<file path="config.mk">
export PLATFORM = ihp-sg13g2
export DESIGN_NAME = video_timing_gen
export DESIGN_NICKNAME = d
export VERILOG_FILES = /design/src/rtl/video_timing_gen.sv
export SDC_FILE = /design/constraint.sdc
export NUM_CORES = 1
export LEC_CHECK = 0
export BUFFER_PORTS_ARGS = -buffer_cell sg13g2_buf_2
export CORE_MARGIN = 35
export CORE_UTILIZATION = 57
export CTS_CLUSTER_SIZE = 6
export DETAILED_ROUTE_END_ITERATION = 8
export PLACE_DENSITY = 0.85
export SYNTH_ARGS = -nofsm -noshare
export SYNTH_HDL_FRONTEND = slang
export SYNTH_SLANG_ARGS = --single-unit
</file>
<file path="constraint.sdc">
create_clock -name i_clk -period 1.71 [get_ports i_clk]
set_input_delay 0.171 -clock i_clk [delete_from_list [all_inputs] [get_ports i_clk]]
set_output_delay 0.171 -clock i_clk [all_outputs]
set_load 0.01 [all_outputs]
</file>
<file path="src/rtl/video_timing_gen.sv">
// video_timing_gen: raster timing generator.
// Scans an H_TOTAL x V_TOTAL frame and emits the pixel coordinates, syncs,
// data enable and line/frame strobes. Every output is registered and shows
// the decode of the counter value before it advanced, so all outputs stay
// mutually aligned with one enabled edge of latency.
module video_timing_gen #(
  parameter int   H_ACTIVE = 1280,
  parameter int   H_FP     = 110,
  parameter int   H_SYNC   = 40,
  parameter int   H_BP     = 220,
  parameter int   V_ACTIVE = 720,
  parameter int   V_FP     = 5,
  parameter int   V_SYNC   = 5,
  parameter int   V_BP     = 20,
  parameter logic SYNC_POL = 1'b1
) (
  input  logic        i_clk,
  input  logic        i_rst_n,
  input  logic        i_en,
  output logic [15:0] o_x,
  output logic [15:0] o_y,
  output logic        o_de,
  output logic        o_h_sync,
  output logic        o_v_sync,
  output logic        o_line_start,
  output logic        o_frame_start
);

  localparam logic [15:0] H_LAST     = 16'(H_ACTIVE + H_FP + H_SYNC + H_BP - 1);
  localparam logic [15:0] V_LAST     = 16'(V_ACTIVE + V_FP + V_SYNC + V_BP - 1);
  localparam logic [15:0] H_ACT_END  = 16'(H_ACTIVE);
  localparam logic [15:0] V_ACT_END  = 16'(V_ACTIVE);
  localparam logic [15:0] HS_START   = 16'(H_ACTIVE + H_FP);
  localparam logic [15:0] HS_END     = 16'(H_ACTIVE + H_FP + H_SYNC);
  localparam logic [15:0] VS_START   = 16'(V_ACTIVE + V_FP);
  localparam logic [15:0] VS_END     = 16'(V_ACTIVE + V_FP + V_SYNC);

  logic [15:0] h_cnt;
  logic [15:0] v_cnt;

  logic h_last;
  logic v_last;
  logic h_in_sync;
  logic v_in_sync;
  logic in_active;

  // Region decode of the current (pre-advance) counter values.
  always_comb begin
    h_last    = (h_cnt == H_LAST);
    v_last    = (v_cnt == V_LAST);
    h_in_sync = (h_cnt >= HS_START) && (h_cnt < HS_END);
    v_in_sync = (v_cnt >= VS_START) && (v_cnt < VS_END);
    in_active = (h_cnt < H_ACT_END) && (v_cnt < V_ACT_END);
  end

  // Raster counters: advance one pixel per enabled edge, wrap at line/frame end.
  always_ff @(posedge i_clk or negedge i_rst_n) begin
    if (!i_rst_n) begin
      h_cnt <= '0;
      v_cnt <= '0;
    end else if (i_en) begin
      if (h_last) begin
        h_cnt <= '0;
        v_cnt <= v_last ? 16'd0 : v_cnt + 16'd1;
      end else begin
        h_cnt <= h_cnt + 16'd1;
      end
    end
  end

  // Output register: capture the decode on enabled edges; levels hold and
  // strobes drop when disabled so each strobe lasts a single clock.
  always_ff @(posedge i_clk or negedge i_rst_n) begin
    if (!i_rst_n) begin
      o_x           <= '0;
      o_y           <= '0;
      o_de          <= 1'b0;
      o_h_sync      <= ~SYNC_POL;
      o_v_sync      <= ~SYNC_POL;
      o_line_start  <= 1'b0;
      o_frame_start <= 1'b0;
    end else if (i_en) begin
      o_x           <= h_cnt;
      o_y           <= v_cnt;
      o_de          <= in_active;
      o_h_sync      <= h_in_sync ? SYNC_POL : ~SYNC_POL;
      o_v_sync      <= v_in_sync ? SYNC_POL : ~SYNC_POL;
      o_line_start  <= (h_cnt == 16'd0);
      o_frame_start <= (h_cnt == 16'd0) && (v_cnt == 16'd0);
    end else begin
      o_line_start  <= 1'b0;
      o_frame_start <= 1'b0;
    end
  end

endmodule
</file>
### Yosys cells after proc, flatten, opt, wreduce, memory -nomap -nowiden

Cells that the tools add are included.

| operators by class | value |
|---|---|
| add/sub/neg operators | 2 |
| mux-type cells | 6 |
| $lt $le $gt $ge | 6 |
| reduce and logical (&&, ||, !) cells | 7 |
| eq/ne operators | 2 |

Operators with widths:

| cell | count |
|---|---|
| $add 16x1->16 const B | 2 |
| $logic_not 16->1 | 2 |
| $lt 16x10->1 const B | 2 |
| $lt 16x11->1 const B | 2 |
| $mux 16 | 2 |
| $eq 16x10->1 const B | 1 |
| $eq 16x11->1 const B | 1 |
| $ge 16x10->1 const B | 1 |
| $ge 16x11->1 const B | 1 |
| $logic_and 1x1->1 | 4 |
| $mux 1 | 4 |
| $reduce_and 2->1 | 1 |

| word-level totals | value |
|---|---|
| register bits after elaboration | 69 |
| logic and storage cells | 32 |

### Longest topological paths before layout

Gate-level depths: netlist of the first run.

| depth | value |
|---|---|
| depth after elaboration | 3 |
| depth in mapped cells | 7 |
| depth with buffers taken out | 5 |

### Worst setup path after synthesis of the first run

OpenSTA, ideal clock, no wires.

| timing | value |
|---|---|
| kind | flip-flop to flip-flop |
| start point | register v_cnt[3] |
| end point | register v_cnt[15] |
| setup time | 0.123 ns |
| path slack | 0.475 ns |
| period minus slack after synthesis | 1.235 ns |
| data arrival time | 1.111 ns |
| buffers on the path | 1 |
| required time | 1.587 ns |
| cell stages (with the launch flop) | 7 |
| cells stage by stage | dfrbpq_1 buf_8 and4_2 and3_1 nand4_1 nor4_2 xor2_1 |

| on the way | value |
|---|---|
| longest elaborated chain between the ends | 2 |

RTL lines:

| item | line | RTL |
|---|---|---|
| start: declaration | 39 | `logic [15:0] v_cnt;` |
| start signal: assignment | 64 | `v_cnt <= v_last ? 16'd0 : v_cnt + 16'd1;` |
| $add 16x1->16 or $eq 16x10->1 (tied branches) | 64, 50 |  |
| $mux 16 (*) | 64 |  |

Every way passes the cells marked *; elsewhere a longest branch is shown, timed or not.
A chain may end at the register's enable or synchronous reset.

### Worst setup path after layout of the first run

| timing | value |
|---|---|
| start point | register h_cnt[11] |
| end point | register v_cnt[4] |

| on the way | value |
|---|---|
| longest elaborated chain between the ends | 2 |

RTL lines:

| item | line | RTL |
|---|---|---|
| start: declaration | 38 | `logic [15:0] h_cnt;` |
| start signal: assignment | 66 | `h_cnt <= h_cnt + 16'd1;` |
| $eq 16x11->1 | 49 | `h_last = (h_cnt == H_LAST);` |
| $reduce_and 2->1 (no source line) | -- |  |

Every way passes these cells.

==> results of run 1 <==
-- state kept, by name, indices dropped and copies added, names as in the netlist --
signal,flops
h_cnt,16
o_x,16
o_y,16
v_cnt,16
o_de,1
o_frame_start,1
o_h_sync,1
o_line_start,1
o_v_sync,1
-- placed cells by master, fill, tap and decap left out --
cell,count
a21o_1,2
a21oi_1,6
a22oi_1,2
and2_1,5
and3_1,3
and4_1,5
and4_2,1
buf_1,25
buf_2,39
buf_4,1
buf_8,16
dfrbpq_1,69
inv_1,18
mux2_1,31
mux2_2,1
nand2_1,12
nand2b_1,6
nand3_1,14
nand3b_1,2
nand4_1,10
nor2_1,16
nor2b_1,2
nor2b_2,1
nor3_1,7
nor3_2,1
nor4_1,5
nor4_2,3
o21ai_1,17
or2_1,1
or4_1,1
xnor2_1,12
xor2_1,13
-- final cells by class --
class | instances | area (um^2) | area share
sequential | 69 | 3380 | 0.516
multi-input combinational | 179 | 2150 | 0.328
clock inverter | 11 | 59.9 | 0.00914
inverter | 7 | 38.1 | 0.00582
clock buffer | 17 | 392 | 0.0598
timing repair buffer | 64 | 535 | 0.0817
-- kinds of logic (layout without fill, tap and decap cells) --
group | Yosys count | count (layout) | share of synthesized area
xor+xnor | 25 | 25 | 0.0631
mux | 32 | 32 | 0.101
simple gates | 95 | 95 | 0.164
buf+inv | 22 | 99 | 0.0397
flops | 69 | 69 | 0.587
compound gates | 27 | 27 | 0.0444
-- per-stage QoR --
stage          setup slack, ps  cell area [um^2]  utilization  hold WS (ps)  cells
3_5_place_dp               216              6100        0.643           284    319
2_1_floorplan              475              5760            -           264    270
4_1_cts                    205              6550        0.691          20.1    347
5_1_grt                   82.4              6550        0.691          3.07    347
3_3_place_gp               261              6100        0.643           277    319
6_report                   186              6550        0.691          25.8    347
-- path summary, 6_finish.rpt --
| path | from | end | slack [ps] | cells after the start |
|---|---|---|---|---|
| max | h_cnt[11] | v_cnt[4] | 190 | 6 |
| min | i_rst_n | o_x[2] | 30 | 1 |
| max reg2reg | h_cnt[11] | v_cnt[4] | 190 | 6 |
| min reg2reg | o_x[0] | o_x[0] | 290 | 2 |
| max in group asynchronous | i_rst_n | h_cnt[6] | 1150 | 3 |
| min in group i_clk | i_en | h_cnt[2] | 110 | 3 |
-- power by group --
part | switching [mW] | internal (mW)
Combinational | 0.136 | 0.154
Sequential | 0.104 | 2.37
Clock | 0.434 | 0.723
Total | 0.675 | 3.24
-- per-layer routing --
metal,vias to the layer above,global-route usage,wire [um],share of wire
Metal5,-,0,0,0
Metal4,0,0,191,0.020
Metal3,42,0.0702,4090,0.43
Metal2,986,0.116,5260,0.55
Metal1,1150,-,-,-
-- critical path, stage by stage, from the launching register on --
cell	delay [ps]
dfrbpq_1	210
nor4_1	250
and4_1	250
nand4_1	280
buf_1	210
nor2_1	90
xor2_1	100
-- cells in the mapped netlist, drive strengths merged --
library cell  number
a21o               2
a21oi              6
a22oi              2
and2               5
and3               3
and4               6
buf               15
dfrbpq            69
inv                7
mux2              32
nand2             12
nand2b             6
nand3             14
nand3b             2
nand4             10
nor2              16
nor2b              3
nor3               8
nor4               8
o21ai             17
or2                1
or4                1
xnor2             12
xor2              13
==> impl_results.md, run 1 <==
- Synth Instances: 270
- Clk sink count: 69
- Finish-stage setup viols: 0
- DRC Markers: 0
- Clock root buffer: buf_4
- Worst-Skew Late Latency: ~330 ps
- Max rail drop VDD: 0.00446 V
- Synth-to-Final Area Change: 13.8%
- Mapped Avg Cell Area: 21.3 um^2
- Largest net degree at the start of global routing: 17
- Die width: 170 um
- H-tree Lvls: 4
- Setup CP Type: reg -> reg
- Max Fclk: 656 MHz
- HP Class: in -> async
- Clock skew: 3.29 ps
- First-pass GRT wire length: between 10 and 15 mm
- Yosys warns: 1
- Unrepaired setup endpoints after global routing: no
- Via density: 6.28
- Max-cap violation count: 0
- Distinct cells, synth: 32
- CTS max path bufs: 2
- Synth top area cells: dfrbpq_1, mux2_1, xor2_1
- Layout cell share with drive strength beyond 1: 0.182
- CTS tree: built
- Slew Limit Headroom: 0.853
- Placement Rows: 25
- Final slew viol count: 0
- Fill cells: 405
- Clock slew at reported path FFs: 30 ps
- Vias in the first global route: about 2.2k
- Core area: 9480 um^2
- Die height: 170 um
- Syn_nets: between 200 and 300
- Peak fanout along the critical path: 8
- GR Overflow Total: 0
- Detailed Route Iter0 Violations: 83
- Fin crit period: about 1500 ps
- Post-synth top area share: 0.587
- Post-CTS repair timing setup buffer count: 0
- Final period utilization: 0.891
- Initial antenna violation count: 0
- Ports: 40
- Post_cts resized: 0
- Via count: 2178
- PwrDens: 598 nW/um^2
- GRT Total Usage: 0.0452
- Worst path required time: 1920 ps
- Max-fanout violation count: 1
- Worst EP arrival: 1730 ps
- TritonRoute pass-1 iters: 4
- Hold-fix buffers, CTS: 0
- Wirelength per Cell: approximately 27 um
- Initial core utilization: 0.607
- Detail Placement HPWL: 7.24 mm
- TritonCTS Buffers: 17
- Ant. Diodes: 0
- Port Buffers: 39
- Register area share after synthesis: 0.587
- Leak: 227 nW
- Overall Power: approximately 4 mW
- Total Nets Final: 341
- Synthesized area: 5760 um^2
- Failing checks: fanout limit
- Setup_tns: 0 ps
- Antenna viol nets, final: 0
- Status: finished with violations
- Die footprint: 29100 um^2
- Nature of the critical path startpoint: flip-flop
- Final Hold Fails: 0
- N_taps: 0
- Leading area contributor after synthesis: dfrbpq_1
- Slew at the pin closest to its max-slew limit: 368 ps
- CP endpoint kind: flip-flop
- WL final: 9.54 mm
- Yosys reg bits: about 70
- Gpl congestion: 0.493
(Power assumes the default switching activity.)
==> run 2: changes to the inputs <==
ABC_AREA = 1   (was unset)
GPL_ROUTABILITY_DRIVEN = 1   (was unset)
==> run 2 against run 1 <==
Against the previous run:
- the run still ends with fanout limit unresolved
- largest cell class unchanged
- worst hold slack improved by 34 ps
- critical endpoint is now v_cnt[3]
- synthesized cell count is 23% higher
- largest power group unchanged
- sequential power barely moved
==> impl_results.md, run 2 <==
- Most frequent cells in the layout: dfrbpq_1, inv_1, nor2_1, buf_2, nand2_1
- Most used cell, CP: nand3_1
- Die width: 170 um
- WP depth: 8
- Switching power total: ~760 uW
- Status: finished with violations
- Worst path required time: between 1500 and 2000 ps
- GR Overflow Total: 0
- DRC Markers: 0
- Final period utilization: 0.811
- Worst-path cell chain: nand2_2, nor2_2, nand3_1, nor3_2, buf_2, nand3_1, a21oi_1, and2_1
- Ant. Diodes: 0
- Largest net degree at the start of global routing: 17
- Cell count after placement: 388
- Clock share of power: 0.293
- Unrepaired setup endpoints after global routing: no
- Nature of the critical path startpoint: flip-flop
- Final Hold Fails: 0
- Overall Power: 3.98 mW
- Max-cap violation count: 0
- Clock root buffer: buf_4
- Total Nets Final: slightly above 400
- PwrDens: 607 nW/um^2
- CTS max path bufs: 2
- Layout cell share with drive strength beyond 1: 0.168
- Initial antenna violation count: 0
- Final instance area: 6560 um^2
- Int Pwr: around 3.2 mW
- Fill cells: 440
- Distinct cells, synth: 26
- Syn_nets: between 300 and 400
- Placement Rows: 25
- Sw Share: 0.191
- Leak: 215 nW
- Fin Hold WS: roughly 60 ps
- Ports: 40
- Worst Path Buf+Inv: 1
- Peak fanout along the critical path: 8
- Initial core utilization: 0.603
- HP Class: in -> async
- WL final: approximately 10 mm
- Post-synth top area share: 0.598
- Slew Limit Headroom: 0.883
- Power share of the combinational group: 0.091
- Reg2reg path depth: 8
- Detail Placement HPWL: 7.94 mm
- Mapped Avg Cell Area: roughly 17 um^2
- PnR worst setup slack: around 320 ps
- Die footprint: 28800 um^2
- Synthesized area: 5660 um^2
- Core area: roughly 9400 um^2
- Finish-stage setup viols: 0
- N_taps: 0
- Layout Utilization: 0.699
- Flop2flop setup slack: about 320 ps
- Failing checks: fanout limit
- Clock slew at reported path FFs: 30 ps
- Most common cell after layout, fill and taps aside: dfrbpq_1
- Slew at the pin closest to its max-slew limit: 294 ps
- Wire length on Metal2: 5.24 mm
- Max rail drop VDD: just under 0.006 V
- Port Buffers: 39
- GRT Total Usage: 0.0506
- Register area share after synthesis: 0.598
- H-tree Lvls: 4
- Placed cell areas: 6110 um^2
- Setup CP Type: reg -> reg
- Worst EP arrival: 1600 ps
- Critical R2R Launch: h_cnt[4]
- Max-fanout violation count: 1
- Yosys reg bits: 69
- Antenna viol nets, final: 0
- Via density: 6.02
- TritonRoute pass-1 iters: 4
- CP endpoint kind: flip-flop
- Post_cts resized: 0
- Metal4 wire len: about 350 um
- Synth top area cells: dfrbpq_1, nor2_1, inv_1
- CTS tree: built
- Final slew viol count: 0
- Slowest cell on crit path: nor3_2
- Cell Count, Final, Fillers Out: between 400 and 500
- Flop pwr share: 0.615
- Ys flop type: dfrbpq_1
- CP max stage delay: between 200 and 300 ps
- Dpl ws: 340 ps
- Setup_tns: 0 ps
- Synth top cells by count: dfrbpq_1, nor2_1, inv_1
- Synth-to-Final Area Change: 16.0%
- Die height: 170 um
- Hold-fix buffers, CTS: 0
- Post-CTS repair timing setup buffer count: 0
- Worst-Skew Late Latency: between 300 and 400 ps
- Cell with the most instances after synthesis: dfrbpq_1
- Max Fclk: 721 MHz
- Gpl congestion: 0.497
- First-pass GRT wire length: roughly 16 mm
- TritonCTS Buffers: 17
- Clock skew: 5.29 ps
- Metal3 wire len: 4.78 mm
- R2R Path End: v_cnt[3]
- Clk sink count: 69
- Yosys warns: 1
- Vias in the first global route: 2556
- Leading area contributor after synthesis: dfrbpq_1
- Detailed Route Iter0 Violations: 199
- Wirelength per Cell: 24.9 um
- CP top delay family: simple AND/OR/NAND/NOR gates
- Synth Instances: 333
- Via count: 2505
- Fin crit period: 1390 ps
run 2: cell types whose count changed after synthesis, sizes merged, moves of 4 or more:
cell / previous run / this run
buf: 15 / 8
nand2: 12 / 37
mux2: 32 / 5
nand2b: 6 / 2
and2: 5 / 1
nor4: 8 / 4
and4: 6 / 0
xor2: 13 / 3
a21oi: 6 / 28
inv: 7 / 49
nor3: 8 / 20
nor2: 16 / 52
run 2: power groups by stage:
stage | Sequential (mW) | Combinational, mW | Clock (mW)
after global placement | 2.46 | 0.357 | 0
after floorplan | 2.47 | 0.199 | 0
final | 2.45 | 0.364 | 1.17
after detailed placement | 2.47 | 0.370 | 0
after CTS | 2.45 | 0.373 | 1.19
after global routing | 2.46 | 0.415 | 1.25
run 2: layer usage:
| layer | part of all wire | vias up | track usage |
|---|---|---|---|
| Metal5 | 0 | - | 0 |
| Metal1 | - | 1303 | - |
| Metal3 | 0.46 | 64 | 0.0815 |
| Metal4 | 0.033 | 0 | 0 |
| Metal2 | 0.51 | 1138 | 0.125 |
run 2: cell type report:
class	count	area [um^2]	area share
Timing Repair Buffer	63	530	0.0807
Clock buffer	17	392	0.0597
Inverter	49	274	0.0417
Multi-Input combinational cell	207	1930	0.294
Clock inverter	11	59.9	0.00912
Sequential cell	69	3380	0.515
run 2: worst register-to-register path: cells and delay by family, from the launching register on:
family / cells / stage delay, ps
AND/OR/NAND/NOR: 6 / 750
flip-flops: 1 / 240
buffers and inverters: 1 / 200
AO/OA/AOI/OAI: 1 / 90
run 2: kinds of logic after synthesis:
group	share of synthesized area
xor gates and xnor gates	0.0411
buffers and inverters	0.0619
DFF	0.598
muxes	0.0160
AOI/OAI and AO/OA	0.0754
and+or+nand+nor	0.208
run 2: how the worst max path moves through the flow:
stage,start,endpoint
6_report,h_cnt[4],v_cnt[3]
3_3_place_gp,i_en,o_frame_start
3_5_place_dp,i_en,v_cnt[3]
5_1_grt,h_cnt[3],h_cnt[14]
2_1_floorplan,h_cnt[4],v_cnt[9]
4_1_cts,h_cnt[4],v_cnt[3]
==> run 3: changes to the inputs <==
ABC_AREA = 0   (was 1)
clock period = 1.45 ns   (was 1.71 ns; I/O delays follow)
==> run 3 against run 2 <==
Against the previous run:
- the run still ends with fanout limit unresolved
- clock skew about the same
- sequential power increased by 17%
- non-clock buffer count is 22 higher
- critical path depth decreased by 1
- critical path type unchanged
- largest power group unchanged
- core utilization rose by 1.0 points
- die area rose by 1.0%
- clock power up 17%
- largest cell class unchanged
==> impl_results.md, run 3 (synthesis results as in run 1) <==
- Die height: 170 um
- CTS max path bufs: 2
- Detail Placement HPWL: ~7.5 mm
- Fin crit period: approximately 1400 ps
- WHS Endpoint: o_x[0]
- Via density: between 6 and 7
- Worst-path cell chain: nor4_1, nor2b_2, buf_1, nand4_1, buf_2, nor4_2, xor2_1
- Wirelength per Cell: approximately 26 um
- Final slew viol count: 0
- Die width: 170 um
- Fin Hold WS: 69.2 ps
- WL final: around 9.7 mm
- Slowest cell on crit path: dfrbpq_1
- Worst-Skew Late Latency: 330 ps
- Slew at the pin closest to its max-slew limit: 272 ps
- Core area: 9480 um^2
- CP max stage delay: approximately 240 ps
- Largest net degree at the start of global routing: 17
- Max rail drop VDD: between 0.004 and 0.005 V
- GR Overflow Total: 0
- Initial antenna violation count: 0
- Finish-stage setup viols: 0
- Leak: 217 nW
- First-pass GRT wire length: 15.3 mm
- DRC Markers: 0
- Worst path required time: ~1700 ps
- R2R Path End: v_cnt[15]
- Via count: 2243
- Synth-to-Final Area Change: 16.8%
- Reg2reg path depth: 7
- TritonRoute pass-1 iters: 4
- CP top delay family: simple AND/OR/NAND/NOR gates
- Overall Power: 4.66 mW
- WHS Path Cells: 3
- Clock slew at reported path FFs: 30 ps
- Worst Path Buf+Inv: 2
- Ports: 40
- Final instance area: 6720 um^2
- Flop2flop setup slack: 90 ps
- Status: finished with violations
- Die footprint: 29100 um^2
- Gpl congestion: 0.493
- Min-delay src: i_en
- Slew Limit Headroom: 0.891
- Most frequent cells in the layout: dfrbpq_1, buf_2, buf_1, mux2_1, inv_1
- Peak fanout along the critical path: 7
- Max Fclk: around 740 MHz
- N_taps: 0
- Initial core utilization: 0.607
- Fill cells: 406
- Setup CP Type: reg -> reg
- H-tree Lvls: 4
- Worst EP arrival: 1560 ps
- Most common cell after layout, fill and taps aside: dfrbpq_1
- Placement Rows: 25
- Clk sink count: 69
- Nature of the critical path startpoint: flip-flop
- Critical R2R Launch: h_cnt[1]
- HP Class: in -> reg
- CP endpoint kind: flip-flop
- Total Nets Final: 362
- Layout cell share with drive strength beyond 1: 0.185
- Max-cap violation count: 0
- CTS tree: built
- Cell Count, Final, Fillers Out: 368
- Placed cell areas: 6240 um^2
- Vias in the first global route: 2309
- Failing checks: fanout limit
- Clock skew: 4.99 ps
- Max-fanout violation count: 1
- Final Hold Fails: 0
- GRT Total Usage: 0.0471
- Antenna viol nets, final: 0
- PwrDens: a little under 700 nW/um^2
- Ant. Diodes: 0
- Final period utilization: 0.936
- Cell count after placement: 338
- TritonCTS Buffers: 17
- Detailed Route Iter0 Violations: 182
- Clock root buffer: buf_4
- Port Buffers: 39
-- run 3: changes by cell type in the layout (fill, tap and decap cells not counted), moves of 5 or more --
| cell | previous run | this run |
|---|---|---|
| a21oi_1 | 28 | 6 |
| nand2_2 | 5 | 0 |
| nor3_1 | 18 | 7 |
| mux2_1 | 5 | 31 |
| buf_1 | 23 | 40 |
| inv_1 | 58 | 18 |
| nand2_1 | 32 | 12 |
| and4_1 | 0 | 5 |
| nor2_1 | 49 | 16 |
| xor2_1 | 3 | 13 |
-- run 3: final cells by class --
| class | instances | area, um^2 | share of cell area |
|---|---|---|---|
| Multi-Input combinational cell | 179 | 2150 | 0.319 |
| Clock inverter | 11 | 59.9 | 0.00891 |
| Timing Repair Buffer | 85 | 706 | 0.105 |
| Sequential cell | 69 | 3380 | 0.503 |
| Clock buffer | 17 | 392 | 0.0583 |
| Inverter | 7 | 38.1 | 0.00567 |
-- run 3: through the flow --
stage	setup WS, ps	TNS [ps]	utilization
after floorplan	215	0	-
after global placement	37.0	0	0.657
after detailed placement	-16.2	-16.2	0.659
after CTS	83.5	0	0.709
after global routing	-1.67	-1.67	0.709
final	92.8	0	0.709
-- run 3: power breakdown --
group	switching (mW)	internal (mW)	total, mW
combinational	0.212	0.203	0.415
clock	0.518	0.853	1.37
sequential	0.0813	2.79	2.87
total	0.811	3.85	4.66
-- run 3: tightest hold or removal path, cell delays in order --
cell and delay, ps:
buf_2 80, nand2_1 80, o21ai_1 50
-- run 3: how the worst max path moves through the flow --
stage | startpoint | cells past startpoint | end
2_1_floorplan | v_cnt[3] | 6 | v_cnt[15]
3_3_place_gp | h_cnt[12] | 6 | v_cnt[7]
3_5_place_dp | h_cnt[12] | 6 | v_cnt[7]
4_1_cts | h_cnt[12] | 6 | v_cnt[7]
5_1_grt | h_cnt[1] | 7 | v_cnt[15]
6_report | h_cnt[1] | 7 | v_cnt[15]
-- run 3: timing repair --
action                                  CTS  global route
resized for setup                         0             2
setup buffers                             1             0
endpoints found under the setup margin    3             3
hold buffers                              1             0
cloned                                    0             0
pin swaps                                 1             0
endpoints found under the hold margin     1             0
-- run 3: routing by layer --
layer | global-route usage | wire length, um | vias to the layer above
Metal1 | - | - | 1193
Metal2 | 0.123 | 5410 | 982
Metal3 | 0.0710 | 3960 | 65
Metal4 | 0 | 362 | 3
Metal5 | 0 | 19 | -
